$ cat config.mk
export PLATFORM = asap7
export DESIGN_NAME = boreal_cordic_fk
export DESIGN_NICKNAME = d
export VERILOG_FILES = /design/src/rtl/boreal_kin_pkg.sv /design/src/rtl/boreal_cordic_rotate.sv /design/src/rtl/boreal_cordic_fk.sv
export SDC_FILE = /design/constraint.sdc
export NUM_CORES = 1
export LEC_CHECK = 0
export BUFFER_PORTS_ARGS = -buffer_cell BUFx3_ASAP7_75t_R
export CORE_UTILIZATION = 50
export CORNER = BC
export DETAILED_ROUTE_END_ITERATION = 10
export PLACE_DENSITY = 0.71
export SETUP_SLACK_MARGIN = 5.0
export SLEW_MARGIN = 20
export SYNTH_ARGS = -nofsm -noshare
export SYNTH_HDL_FRONTEND = slang
export SYNTH_SLANG_ARGS = --single-unit
$ cat constraint.sdc
# times in ps, capacitances in fF
create_clock -name clk -period 630 [get_ports clk]
set_input_delay 63 -clock clk [delete_from_list [all_inputs] [get_ports clk]]
set_output_delay 63 -clock clk [all_outputs]
set_load 3 [all_outputs]
$ cat src/rtl/boreal_kin_pkg.sv
// Shared kinematics constants and helpers for the boreal CORDIC FK/IK engines.
// Angles are signed Q2.13 radians carried in Z_W bits; positions are Q.8 in XY_W bits.
package boreal_kin_pkg;

  localparam int THETA_W  = 16;
  localparam int POS_W    = 16;
  localparam int Z_W      = 18;
  localparam int XY_W     = 24;
  localparam int FRAC_W   = 8;
  localparam int SUM_W    = XY_W + 1;
  localparam int ITERS    = 16;
  localparam int ITER_W   = 4;
  localparam int KINV_Q16 = 39797;
  localparam int L1_DEF   = 100;
  localparam int L2_DEF   = 100;

  typedef logic signed [Z_W-1:0]   z_t;
  typedef logic signed [XY_W-1:0]  xy_t;
  typedef logic signed [SUM_W-1:0] sum_t;
  typedef logic signed [POS_W-1:0] pos_t;

  localparam z_t PI      = 18'sd25736;
  localparam z_t HALF_PI = 18'sd12868;
  localparam z_t TWO_PI  = 18'sd51472;

  typedef enum logic [2:0] {
    ST_IDLE,
    ST_ITER1,
    ST_LOAD2,
    ST_ITER2,
    ST_SUM,
    ST_HOLD
  } fk_state_e;

  // atan(2^-i) in Q2.13; the last entry has rounded to zero.
  function automatic z_t atan_lut(input logic [ITER_W-1:0] i);
    case (i)
      4'd0:    return 18'sd6434;
      4'd1:    return 18'sd3798;
      4'd2:    return 18'sd2007;
      4'd3:    return 18'sd1019;
      4'd4:    return 18'sd511;
      4'd5:    return 18'sd256;
      4'd6:    return 18'sd128;
      4'd7:    return 18'sd64;
      4'd8:    return 18'sd32;
      4'd9:    return 18'sd16;
      4'd10:   return 18'sd8;
      4'd11:   return 18'sd4;
      4'd12:   return 18'sd2;
      4'd13:   return 18'sd1;
      4'd14:   return 18'sd1;
      default: return '0;
    endcase
  endfunction

  // Link length pre-scaled by 1/K so the rotated vector comes out at true length in Q.8.
  function automatic xy_t start_mag(input int len);
    return xy_t'((len * KINV_Q16) >>> FRAC_W);
  endfunction

  function automatic pos_t sat_pos(input sum_t v);
    if (v > sum_t'(32767))       return 16'sh7fff;
    else if (v < sum_t'(-32768)) return 16'sh8000;
    else                         return v[POS_W-1:0];
  endfunction

endpackage

$ cat src/rtl/boreal_cordic_rotate.sv
// Iterative rotation-mode CORDIC core: load (x0, 0, z0), then 16 shift/add
// micro-rotations on consecutive cycles; last flags the final iteration.
module boreal_cordic_rotate
  import boreal_kin_pkg::*;
(
  input  logic clk,
  input  logic rst_n,
  input  logic load,
  input  xy_t  x0,
  input  z_t   z0,
  output xy_t  x,
  output xy_t  y,
  output logic last
);

  logic              busy;
  logic [ITER_W-1:0] iter;
  z_t                z;
  xy_t               x_sh;
  xy_t               y_sh;
  z_t                step;

  assign x_sh = x >>> iter;
  assign y_sh = y >>> iter;
  assign step = atan_lut(iter);
  assign last = busy && (iter == ITER_W'(ITERS - 1));

  // NOTE: non-blocking assignments so x and y both update from the pre-edge values of each other.
  always_ff @(posedge clk or negedge rst_n) begin
    if (!rst_n) begin
      x    <= '0;
      y    <= '0;
      z    <= '0;
      iter <= '0;
      busy <= 1'b0;
    end else if (load) begin
      x    <= x0;
      y    <= '0;
      z    <= z0;
      iter <= '0;
      busy <= 1'b1;
    end else if (busy) begin
      if (!z[Z_W-1]) begin
        x <= x - y_sh;
        y <= y + x_sh;
        z <= z - step;
      end else begin
        x <= x + y_sh;
        y <= y - x_sh;
        z <= z + step;
      end
      iter <= iter + 1'b1;
      if (last) busy <= 1'b0;
    end
  end

endmodule

$ cat src/rtl/boreal_cordic_fk.sv
// 2-link planar forward kinematics: one time-shared CORDIC rotates L1 by theta_1,
// then L2 by theta_1+theta_2; the two vectors are summed, rounded and saturated.
module boreal_cordic_fk
  import boreal_kin_pkg::*;
#(
  parameter int L1 = L1_DEF,
  parameter int L2 = L2_DEF
) (
  input  logic                      clk,
  input  logic                      rst_n,
  input  logic                      in_valid,
  output logic                      in_ready,
  input  logic signed [THETA_W-1:0] theta_1,
  input  logic signed [THETA_W-1:0] theta_2,
  output logic                      out_valid,
  input  logic                      out_ready,
  output logic signed [POS_W-1:0]   pos_x,
  output logic signed [POS_W-1:0]   pos_y
);

  localparam xy_t X0_L1 = start_mag(L1);
  localparam xy_t X0_L2 = start_mag(L2);

  fk_state_e state, state_nxt;
  z_t        theta1_r, sum_r;
  logic      primed;
  xy_t       acc_x, acc_y;

  z_t   t1_ext, t2_ext, t1_clamp, sum_raw, sum_wrap;
  z_t   pass_z, core_z0;
  xy_t  pass_mag, core_x0;
  xy_t  core_x, core_y;
  logic core_load, core_last;
  sum_t sum_x, sum_y;

  // NOTE: every always_comb output gets a default first, so no path can infer a latch.
  always_comb begin
    t1_ext   = {{(Z_W-THETA_W){theta_1[THETA_W-1]}}, theta_1};
    t2_ext   = {{(Z_W-THETA_W){theta_2[THETA_W-1]}}, theta_2};
    t1_clamp = t1_ext;
    if (t1_ext > PI)       t1_clamp = PI;
    else if (t1_ext < -PI) t1_clamp = -PI;
    sum_raw  = t1_clamp + t2_ext;
    sum_wrap = sum_raw;
    if (sum_raw > PI)       sum_wrap = sum_raw - TWO_PI;
    else if (sum_raw < -PI) sum_wrap = sum_raw + TWO_PI;
  end

  // Fold into [-pi/2, pi/2] so the CORDIC convergence range covers every angle.
  always_comb begin
    pass_z   = (state == ST_LOAD2) ? sum_r : theta1_r;
    pass_mag = (state == ST_LOAD2) ? X0_L2 : X0_L1;
    core_x0  = pass_mag;
    core_z0  = pass_z;
    if (pass_z > HALF_PI) begin
      core_x0 = -pass_mag;
      core_z0 = pass_z - PI;
    end else if (pass_z < -HALF_PI) begin
      core_x0 = -pass_mag;
      core_z0 = pass_z + PI;
    end
  end

  // Pass 1 loads on the first ITER1 cycle from the registered angle; pass 2 loads in LOAD2.
  assign core_load = ((state == ST_ITER1) && primed) || (state == ST_LOAD2);

  boreal_cordic_rotate u_rotate (
    .clk   (clk),
    .rst_n (rst_n),
    .load  (core_load),
    .x0    (core_x0),
    .z0    (core_z0),
    .x     (core_x),
    .y     (core_y),
    .last  (core_last)
  );

  assign sum_x    = (sum_t'(acc_x) + sum_t'(core_x) + sum_t'(1 << (FRAC_W - 1))) >>> FRAC_W;
  assign sum_y    = (sum_t'(acc_y) + sum_t'(core_y) + sum_t'(1 << (FRAC_W - 1))) >>> FRAC_W;
  assign in_ready = (state == ST_IDLE);

  always_comb begin
    state_nxt = state;
    case (state)
      ST_IDLE:  if (in_valid)  state_nxt = ST_ITER1;
      ST_ITER1: if (core_last) state_nxt = ST_LOAD2;
      ST_LOAD2:                state_nxt = ST_ITER2;
      ST_ITER2: if (core_last) state_nxt = ST_SUM;
      ST_SUM:                  state_nxt = ST_HOLD;
      ST_HOLD:  if (out_ready) state_nxt = ST_IDLE;
      default:                 state_nxt = ST_IDLE;
    endcase
  end

  always_ff @(posedge clk or negedge rst_n) begin
    if (!rst_n) begin
      state     <= ST_IDLE;
      theta1_r  <= '0;
      sum_r     <= '0;
      primed    <= 1'b0;
      acc_x     <= '0;
      acc_y     <= '0;
      pos_x     <= '0;
      pos_y     <= '0;
      out_valid <= 1'b0;
    end else begin
      state <= state_nxt;
      case (state)
        ST_IDLE: if (in_valid) begin
          theta1_r <= t1_clamp;
          sum_r    <= sum_wrap;
          primed   <= 1'b1;
        end
        ST_ITER1: primed <= 1'b0;
        ST_LOAD2: begin
          acc_x <= core_x;
          acc_y <= core_y;
        end
        ST_SUM: begin
          pos_x     <= sat_pos(sum_x);
          pos_y     <= sat_pos(sum_y);
          out_valid <= 1'b1;
        end
        ST_HOLD: if (out_ready) out_valid <= 1'b0;
        default: ;
      endcase
    end
  end

endmodule
==> results of run 1 <==
==> stage by stage <==
| step | instance area, um^2 | setup slack [ps] | util |
|---|---|---|---|
| floorplan | 334 | 8.81 | - |
| global placement | 338 | 14.5 | 0.522 |
| detailed placement | 338 | 2.86 | 0.522 |
| CTS | 346 | 31.2 | 0.535 |
| global route | 347 | 6.65 | 0.536 |
| finish | 347 | 14.3 | 0.536 |
==> worst max-delay path, cell delays in order, from the launching register on <==
cell and delay (ps):
DFFASRHQNx1 48, BUFx6f 24, BUFx3 31, NAND2x1 9, OA211x2 28, AO21x1 24, OA211x2 27, AO21x1 25
OR5x1 41, OR5x1 44, OR5x1 45, AND3x1 16, OR2x2 23, XNOR2x1 22, OR4x1 34, INVx1 8
AO22x1 20, OA22x2 20, AND2x2 16, FAx1 14, XNOR2x2 26, OR3x1 12, AND3x1 17
==> final cells by class <==
type | instances | area share
Tap cell | 236 | 0.0198
Timing Repair Buffer | 128 | 0.0352
Inverter | 164 | 0.0208
Tie cell | 188 | 0.0237
Sequential cell | 188 | 0.205
Clock inverter | 10 | 0.00681
Multi-Input combinational cell | 2091 | 0.671
Clock buffer | 21 | 0.0169
==> worst paths after layout <==
path	from	slack, ps	depth (start not counted)	endpoint
max	u_rotate.iter[1]$_DFFE_PN0P_	14	22	u_rotate.y[22]$_DFFE_PN0P_
max reg2reg	u_rotate.iter[1]$_DFFE_PN0P_	14	22	u_rotate.y[22]$_DFFE_PN0P_
min in group clk	out_ready	15	3	out_valid$_DFFE_PN0P_
min	rst_n	6	1	pos_x[9]$_DFFE_PN0P_
max in group asynchronous	rst_n	508	3	acc_y[3]$_DFFE_PN0P_
min reg2reg	acc_y[0]$_DFFE_PN0P_	39	1	acc_y[0]$_DFFE_PN0P_
==> state kept, by name, indices dropped and copies added (netlist names) <==
| register | count |
|---|---|
| acc_x | 24 |
| acc_y | 24 |
| out_valid | 1 |
| pos_x | 16 |
| pos_y | 16 |
| primed | 1 |
| state | 3 |
| sum_r | 16 |
| theta1_r | 16 |
| u_rotate.busy | 1 |
| u_rotate.iter | 4 |
| u_rotate.x | 24 |
| u_rotate.y | 24 |
| u_rotate.z | 18 |
==> metal layers <==
| metal | track usage | part of all wire |
|---|---|---|
| M2 | 0.230 | 0.36 |
| M3 | 0.246 | 0.56 |
| M4 | 0.0169 | 0.070 |
| M5 | 0.0199 | 0.017 |
| M6 | 0 | 0 |
| M7 | 0 | 0 |
==> layout by cell type (no fill, tap or decap), drive strengths merged, types with 6 or more instances in the layout <==
| cell type | instances |
|---|---|
| AND2 | 156 |
| AND3 | 80 |
| AND4 | 11 |
| AND5 | 6 |
| AO21 | 213 |
| AO211 | 7 |
| AO22 | 20 |
| AO221 | 19 |
| AO32 | 13 |
| AOI21 | 62 |
| AOI211 | 11 |
| AOI22 | 17 |
| BUF | 149 |
| CKINVDC | 6 |
| DFFASRHQN | 188 |
| FA | 12 |
| INV | 168 |
| MAJ | 96 |
| NAND2 | 253 |
| NAND3 | 9 |
| NOR2 | 79 |
| NOR3 | 15 |
| OA21 | 197 |
| OA211 | 138 |
| OA22 | 17 |
| OA222 | 7 |
| OA31 | 8 |
| OAI21 | 51 |
| OR2 | 99 |
| OR3 | 136 |
| OR4 | 36 |
| OR5 | 11 |
| TIEHI | 188 |
| XNOR2 | 224 |
| XOR2 | 72 |
==> cell families after synthesis <==
kind of cell | share of synthesized area
other | 0.000134
buffers and inverters | 0.0671
adders and majority gates | 0.0462
DFF | 0.219
and+or+nand+nor | 0.248
AOI/OAI and AO/OA | 0.274
xor gates and xnor gates | 0.146
==> out/metrics.csv, run 1 <==
stage,metric,value,unit
floorplanning,IO Count,70,
logic_synthesis,Synth Cell Area,326,um^2
route,1st-iter DRT viols,617,
cts,# clock sinks,188,
logic_synthesis,"Top FF cell, synth",DFFASRHQNx1,
grt,first-pass GRT wire length,10800,um
floorplanning,die width,27.5,um
timing,Final Max Slew Viols,0,
timing,Fin Clk Skew,7.27,ps
timing,fmax,1.62,GHz
timing,RSZ-0062 raised after global routing,false,
worst_setup_path,WS Path Type,reg -> reg,
timing,setup tns final,0,ps
cts,CTS tree,built,
timing,Worst slew margin,0.388,
job,maxcap violations,0,
place,placed cells,2993,
route,M2 wire length,2420,um
cells_and_area,FF/Latch Area,71.3,um^2
timing,final worst-path cycle share,0.977,
route,Final ANT Viol Nets,0,
cells_and_area,share of cells above drive strength 1,0.427,
logic_synthesis,sequential share of the synthesized area,0.219,
run_status,status,completed,
floorplanning,# rows,94,
logic_synthesis,"count leader, synth",NAND2x1,
route,WL/cell,2.24,um
route,DRT Pass-1 Iters,4,
route,Via density,7.97,
place,DP HPWL,5130,um
min_path,worst hold path class,in -> async,
worst_setup_path,critical-path maximum fanout,40,
cts,post-cts sizing count,0,
cts,H-tree levels,4,
cells_and_area,Non-Filler Instances,3026,
cts,worst-case clock buffer depth,2,
logic_synthesis,syn avg cell area,0.124,um^2
cts,# hold bufs at CTS,0,
floorplanning,Die H,27.5,um
logic_synthesis,Synth area leader,DFFASRHQNx1,
place,port bufs,69,
timing,Worst Max-Slew Pin Slew,196,ps
worst_setup_path,CP Capture Type,flop,
cells_and_area,area of the multi-input gates,233,um^2
timing,Final setup viols,0,
floorplanning,core area,647,um^2
logic_synthesis,Cell variety after synth,47,
cts,Skew-Pair Late Insertion Delay,65,ps
timing,Fin. Hold Viols,0,
cells_and_area,Fillers,3366,
worst_setup_path,arrival time at the worst endpoint,661,ps
logic_synthesis,asr flop ratio synth,1.00,
worst_setup_path,"Data required, critical path",675,ps
floorplanning,Die ar.,758,um^2
worst_setup_path,Setup crit start kind,flop,
cells_and_area,Area Overhead vs Synth,6.40,%
cts,Root Buffer,BUFx8,
logic_synthesis,Synth Warn #,1,
place,final RePlAce weighted congestion,0.613,
grt,total track usage,0.107,
timing,Final Hold Slack,5.93,ps
grt,gr ovfl total,0,
route,M4 WL,475,um
cts,post-CTS setup buffers,0,
cts,total CTS buffers,17,
floorplanning,Starting Density,0.504,
route,Residual DRC,0,
logic_synthesis,ranking of synthesized cells by area,"DFFASRHQNx1, XNOR2x2, NAND2x1, OA21x2, AO21x1",
grt,vias in the first global route,21800,
logic_synthesis,synth cell count leaders,"NAND2x1, XNOR2x2, AO21x1",
route,WL M3,3770,um
cells_and_area,diode count,0,
route,drt total wl,6780,um
timing,Tmin final,616,ps
logic_synthesis,Mapped Cells,2636,
logic_synthesis,top cell type's share of synthesized area,0.219,
grt,largest net degree at the start of global routing,110,
cts,clk slew on worst S/H paths,13,ps
logic_synthesis,"FF+latch count, synth",188,
route,vias post-DR,24100,
cells_and_area,"Net count, final",2826,
Power of run 1 is left out: the tool's default activity adds up to more than one toggle a clock period on the data nets, which glitch-free logic cannot reach.
==> run 2: changes to the inputs <==
Settings changed: CORE_UTILIZATION 50 to 38, PLACE_DENSITY 0.71 to default.
==> run 2 against run 1 <==
Effect of this change: the run now ends with negative setup slack unresolved; global-route usage decreased by 1.9 points; clock skew rose by 6.1 ps; final area grew 0.29%; critical endpoint is now u_rotate.x[21]$_DFFE_PN0P_; hold slack better by 6.7 ps.
==> out/metrics.csv, run 2 (synthesis gave the netlist of run 1 again) <==
stage,metric,value,unit,change
route,vias post-DR,24100,,-0.12%
timing,fmax,1.54,GHz,-5.2%
worst_setup_path,Critical R2R Launch,u_rotate.iter[1]$_DFFE_PN0P_,,
place,port bufs,69,,unchanged
cts,# clock sinks,188,,unchanged
timing,Fin Clk Skew,13.4,ps,+6.10 ps
cells_and_area,"Net count, final",2823,,-0.11%
cells_and_area,"commonest non-fill, non-tap cell in the layout",NAND2x1,,
worst_setup_path,CP Capture Type,flop,,
cells_and_area,FF/Latch Area,71.3,um^2,unchanged
cts,H-tree levels,4,,unchanged
floorplanning,IO Count,70,,unchanged
worst_setup_path,"Data required, critical path",684,ps,+9 ps
route,Residual DRC,0,,unchanged
timing,Worst Max-Slew Pin Slew,269,ps,+73.1 ps
job,maxcap violations,0,,unchanged
cts,clk slew on worst S/H paths,15,ps,+2 ps
cts,worst-case clock buffer depth,2,,unchanged
cells_and_area,share of cells above drive strength 1,0.428,,+0.000665
worst_setup_path,arrival time at the worst endpoint,703,ps,+43 ps
timing,Worst slew margin,0.160,,-0.229
timing,final worst-path cycle share,1.03,,+0.0534
cells_and_area,area of the multi-input gates,233,um^2,about the same
run_status,failing checks,negative setup slack,,
run_status,status,"finished, violations left",,
floorplanning,core area,852,um^2,+32%
grt,vias in the first global route,21900,,+0.48%
cts,post-CTS setup buffers,0,,unchanged
cts,Root Buffer,BUFx8,,
cells_and_area,Area Overhead vs Synth,6.70,%,
min_path,worst hold path class,in -> reg,,
grt,gr ovfl total,0,,unchanged
cts,total CTS buffers,17,,unchanged
timing,Final setup viols,3,,+3
grt,largest net degree at the start of global routing,93,,-15%
cts,CTS tree,built,,
place,DP HPWL,5410,um,+5.5%
place,final RePlAce weighted congestion,0.601,,-1.9%
cells_and_area,most frequent cells in the layout,"NAND2x1, XNOR2x2, AO21x1",,
timing,setup ws final,-19.3,ps,-33.6 ps
grt,total track usage,0.0876,,-0.0192
worst_setup_path,WS Path Type,reg -> reg,,
floorplanning,# rows,108,,+15%
route,DRT Pass-1 Iters,4,,unchanged
timing,Fin. Hold Viols,0,,unchanged
cells_and_area,Fillers,4249,,+26%
grt,first-pass GRT wire length,11200,um,+3.5%
cells_and_area,diode count,0,,unchanged
route,drt total wl,7160,um,+5.6%
floorplanning,Starting Density,0.383,,-0.121
worst_setup_path,Setup crit start,u_rotate.iter[1]$_DFFE_PN0P_,,
timing,RSZ-0062 raised after global routing,false,,
timing,setup tns final,-43.6,ps,-43.6 ps
route,WL/cell,2.34,um,+4.4%
worst_setup_path,critical-path maximum fanout,88,,+120%
route,Final ANT Viol Nets,0,,unchanged
cts,Skew-Pair Late Insertion Delay,72,ps,+6 ps
timing,Tmin final,649,ps,+33.6 ps
timing,Final Max Slew Viols,0,,unchanged
floorplanning,Die ar.,979,um^2,+29%
min_path,HP Start,theta_1[15],,
worst_setup_path,Setup crit start kind,flop,,
route,Via density,7.88,,-1.2%
floorplanning,die width,31.3,um,+14%
floorplanning,Die H,31.3,um,+14%
route,1st-iter DRT viols,630,,+2.1%
## run 2: changes by cell type in the layout (fill, tap and decap cells not counted), moves of 2 or more
cell,delta
BUFx12,+2
BUFx16f,-2
BUFx3,-4
BUFx6f,+2
CKINVDCx5p33,-3
CKINVDCx6p67,+2
NAND2x1,-2
NAND2x2,+2
## run 2: metrics by stage
step | cells | cell area [um^2] | setup WS [ps] | hold WS, ps | util
after floorplan | 2823 | 334 | 8.81 | 36.8 | -
after detailed placement | 3026 | 339 | 15.4 | 38.9 | 0.398
after global placement | 3026 | 339 | 22.6 | 38.6 | 0.398
after global routing | 3059 | 348 | 0.114 | 8.32 | 0.408
after CTS | 3059 | 348 | 13.2 | 1.02 | 0.408
final | 3059 | 348 | -19.3 | 12.7 | 0.408
## run 2: metal layers
layer / routed length, um / up-vias / GRT usage / share of wire
M1: - / 9233 / - / -
M2: 2730 / 13800 / 0.191 / 0.38
M3: 3920 / 969 / 0.200 / 0.55
M4: 391 / 99 / 0.0146 / 0.055
M5: 113 / 0 / 0.0148 / 0.016
M6: 0 / 0 / 0 / 0
M7: 0 / - / 0 / 0
## run 2: worst paths after layout
| path | to | slack, ps | depth (start not counted) |
|---|---|---|---|
| hold reg to reg | acc_y[0]$_DFFE_PN0P_ | 39 | 1 |
| hold / removal | theta1_r[16]$_DFFE_PN0P_ | 13 | 2 |
| min in group asynchronous | pos_x[10]$_DFFE_PN0P_ | 15 | 2 |
| setup / recovery | u_rotate.x[21]$_DFFE_PN0P_ | -19 | 22 |
| setup reg to reg | u_rotate.x[21]$_DFFE_PN0P_ | -19 | 22 |
| max in group asynchronous | acc_y[5]$_DFFE_PN0P_ | 486 | 3 |
## run 2: final cells by class
class	instances	share of cell area
clock buffers	21	0.0178
clock inverters	11	0.00721
inverters	164	0.0207
multi-input cells	2091	0.670
flip-flops and latches	188	0.205
well taps	271	0.0227
tie cells	188	0.0236
repair buffers	125	0.0333
## run 2: timing repair
item / CTS / global route
endpoints found under the hold margin: 12 / 0
gates resized for setup: 0 / 3
setup endpoints to repair: 0 / 2
hold buffers: 1 / 0
## run 2: worst max-delay path, stage by stage (launching register included)
cell and delay, ps:
DFFASRHQNx1 48, BUFx6f 25, NAND2x1 43, OA211x2 31, OR3x1 15, AO21x1 23, AND3x1 21, XNOR2x2 29
FAx1 32, INVx1 18, FAx1 21, INVx1 13, OA22x2 22, AO221x1 25, AO221x1 26, AO21x1 21
AO21x1 19, AO21x1 20, OA22x2 21, MAJx2 24, OA21x2 19, XNOR2x2 20, OA222x2 24
Power of run 2 is left out for the same reason.
==> run 3: changes to the inputs <==
Settings changed: ABC_AREA from default to 1.
==> run 3 against run 2 <==
Effect of this change: the flow now finishes without violations; first-iteration DRC count fell by 29%; via count is 5.5% higher; critical path depth is 4 higher; final cell count increased by 17%; register-to-register slack better by 77 ps; utilization hardly changed; sequential share of layout area shrank 1.6 points; wire length rose by 3.5%; synthesized cell count grew 18%; worst setup slack better by 77 ps; clock-buffer cell count down 2; largest cell class unchanged.
==> out/metrics.csv, run 3 <==
stage,metric,value,unit,change
place,DP HPWL,5880,um,+8.8%
logic_synthesis,Mapped Cells,3108,,+18%
grt,largest net degree at the start of global routing,97,,+4.3%
cts,CTS tree,built,,
timing,Final Hold Slack,7.73,ps,-4.92 ps
worst_setup_path,number of cells on the critical path,26,,+18%
power,Comb pwr share,0.222,,
worst_setup_path,Critical R2R Launch,u_rotate.iter[0]$_DFFE_PN0P_,,
worst_setup_path,Setup crit start kind,flop,,
cells_and_area,Fillers,4975,,+17%
grt,first-pass GRT wire length,11900,um,+6.6%
logic_synthesis,top cell type's share of synthesized area,0.201,,-0.0172
timing,Fin. Hold Viols,0,,unchanged
floorplanning,Starting Density,0.384,,+0.00160
power,switch share,0.363,,
timing,Final setup viols,0,,-3
cells_and_area,"Net count, final",3321,,+18%
worst_setup_path,largest delay contributor family on the critical path,simple AND/OR/NAND/NOR gates,,
floorplanning,Die ar.,1060,um^2,+8.0%
timing,final worst-path cycle share,0.908,,-0.123
power,fraction of power consumed by the clock network,0.513,,
worst_setup_path,Reg2Reg Depth,26,,+18%
power,Net Sw Power,364,uW,
worst_setup_path,CP bufs+invs,4,,+1
timing,Fin Clk Skew,14.7,ps,+1.35 ps
place,final RePlAce weighted congestion,0.590,,-1.8%
cts,post-cts sizing count,0,,unchanged
timing,fmax,1.75,GHz,+13%
job,maxcap violations,0,,unchanged
logic_synthesis,Cell variety after synth,44,,-6.4%
logic_synthesis,syn avg cell area,0.114,um^2,-7.9%
power,Leak,0.251,uW,
power,internal power,639,uW,
floorplanning,core area,921,um^2,+8.1%
logic_synthesis,sequential share of the synthesized area,0.201,,-0.0172
worst_setup_path,flop2flop setup slack,58,ps,+77 ps
worst_setup_path,Setup crit start,u_rotate.iter[0]$_DFFE_PN0P_,,
logic_synthesis,"Top FF cell, synth",DFFASRHQNx1,,
route,Final ANT Viol Nets,0,,unchanged
timing,Worst slew margin,0.355,,+0.196
logic_synthesis,asr flop ratio synth,1.00,,unchanged
worst_setup_path,max incr delay on CP,59,ps,+11 ps
cts,total CTS buffers,17,,unchanged
worst_setup_path,Slowest cell on crit path,DFFASRHQNx1,,
cells_and_area,most frequent cells in the layout,"NAND2x1, NOR2x1, INVx1",,
worst_setup_path,arrival time at the worst endpoint,626,ps,-77 ps
cts,Root Buffer,BUFx8,,
timing,RSZ-0062 raised after global routing,false,,
route,drt total wl,7410,um,+3.5%
timing,setup tns final,0,ps,+43.6 ps
grt,total track usage,0.0854,,-0.00215
worst_setup_path,critical-path maximum fanout,96,,+9.1%
grt,gr ovfl total,0,,unchanged
cells_and_area,"commonest non-fill, non-tap cell in the layout",NAND2x1,,
cts,worst-case clock buffer depth,2,,unchanged
cts,post-CTS setup buffers,0,,unchanged
logic_synthesis,synth cell count leaders,"NAND2x1, NOR2x1, INVx1",,
timing,Tmin final,572,ps,-77.2 ps
cts,# hold bufs at CTS,0,,-1
timing,Final Max Slew Viols,0,,unchanged
worst_setup_path,Worst R2R End,u_rotate.x[23]$_DFFE_PN0P_,,
route,Residual DRC,0,,unchanged
floorplanning,# rows,112,,+3.7%
floorplanning,IO Count,70,,unchanged
worst_setup_path,WS Path Type,reg -> reg,,
logic_synthesis,"count leader, synth",NAND2x1,,
place,port bufs,69,,unchanged
cts,clk slew on worst S/H paths,13,ps,-2 ps
route,Via density,7.13,,-9.5%
cells_and_area,Area Overhead vs Synth,6.33,%,
logic_synthesis,Synth Warn #,1,,unchanged
route,1st-iter DRT viols,449,,-29%
worst_setup_path,"most used cell, CP",NAND2x1,,
logic_synthesis,ranking of synthesized cells by area,"DFFASRHQNx1, NAND2x1, NOR2x1, AOI21x1, OAI21x1",,
power,VDD IR max,2.42,mV,
run_status,status,completed,,
cells_and_area,share of cells above drive strength 1,0.204,,-0.224
floorplanning,Die H,32.5,um,+3.9%
logic_synthesis,"FF+latch count, synth",188,,unchanged
worst_setup_path,"Data required, critical path",684,ps,about the same
logic_synthesis,Synth Cell Area,354,um^2,+8.6%
route,WL/cell,2.08,um,-11%
cells_and_area,diode count,0,,unchanged
route,DRT Pass-1 Iters,4,,unchanged
min_path,worst hold path class,in -> reg,,
cts,Skew-Pair Late Insertion Delay,72,ps,about the same
cts,# clock sinks,188,,unchanged
logic_synthesis,Synth area leader,DFFASRHQNx1,,
timing,Worst Max-Slew Pin Slew,206,ps,-62.6 ps
cts,H-tree levels,4,,unchanged
worst_setup_path,CP Capture Type,flop,,
power,Seq pwr share,0.265,,
floorplanning,die width,32.5,um,+3.9%
worst_setup_path,Setup crit end,u_rotate.x[23]$_DFFE_PN0P_,,
power,pwr/cell area,2670,nW/um^2,
grt,vias in the first global route,23600,,+7.4%
route,vias post-DR,25400,,+5.5%
[run 3: metrics by stage]
| stage | utilization | total power, uW | setup WS (ps) | std cells | instance area, um^2 |
|---|---|---|---|---|---|
| floorplan | - | 460 | 112 | 3295 | 362 |
| global placement | 0.399 | 494 | 47.8 | 3534 | 367 |
| detailed placement | 0.399 | 494 | 44.9 | 3534 | 367 |
| CTS | 0.408 | 1010 | 90.3 | 3566 | 376 |
| global route | 0.409 | 1040 | 28.7 | 3567 | 376 |
| finish | 0.409 | 1000 | 57.9 | 3567 | 376 |
[run 3: layout make-up]
class	count	area, um^2	area share
clock buffer	19	5.72	0.0152
clock inverter	13	2.95	0.00783
inverter	415	18.4	0.0489
multi-input combinational	2363	252	0.670
sequential	188	71.3	0.189
tap	281	8.19	0.0218
tie	188	8.22	0.0219
timing repair buffer	100	9.64	0.0256
[run 3: tightest hold or removal path: cells and delay by family]
family	cells	cell delay (ps)
AOI/OAI and AO/OA	1	12
and+or+nand+nor	1	6
buffers and inverters	1	10
[run 3: layer usage]
layer | up-vias | global-route usage | share of wire | routed length, um
M1 | 10100 | - | - | -
M2 | 14400 | 0.204 | 0.42 | 3090
M3 | 804 | 0.182 | 0.52 | 3850
M4 | 101 | 0.0139 | 0.050 | 368
M5 | 0 | 0.0126 | 0.013 | 100
M6 | 0 | 0 | 0 | 0
M7 | - | 0 | 0 | 0
[run 3: worst min-delay path by stage]
stage | start | end | slack (ps) | depth (start not counted)
floorplan | primed$_DFFE_PN0P_ | primed$_DFFE_PN0P_ | 37 | 1
global placement | primed$_DFFE_PN0P_ | primed$_DFFE_PN0P_ | 37 | 1
detailed placement | primed$_DFFE_PN0P_ | primed$_DFFE_PN0P_ | 38 | 1
CTS | out_ready | out_valid$_DFFE_PN0P_ | 8 | 3
global route | out_ready | out_valid$_DFFE_PN0P_ | 2 | 3
finish | out_ready | out_valid$_DFFE_PN0P_ | 8 | 3
[run 3: power groups by stage]
stage	Clock, uW	Combinational (uW)	Sequential [uW]
after detailed placement	0	221	273
final	515	223	266
after global routing	539	234	265
after CTS	525	222	266
after global placement	0	222	273
after floorplan	0	188	273
[run 3: cell families (layout without fill, tap and decap cells)]
| group | Yosys count | count (layout) | share of synthesized area |
|---|---|---|---|
| XOR/XNOR | 217 | 217 | 0.0984 |
| AND/OR/NAND/NOR | 1145 | 1145 | 0.298 |
| other | 1 | 188 | 0.000124 |
| flip-flops | 188 | 188 | 0.201 |
| adder cells (fa/ha/maj) | 25 | 25 | 0.0117 |
| AO/OA/AOI/OAI | 976 | 976 | 0.303 |
| buffers and inverters | 556 | 547 | 0.0868 |
Power figures use the tool's default switching activity.
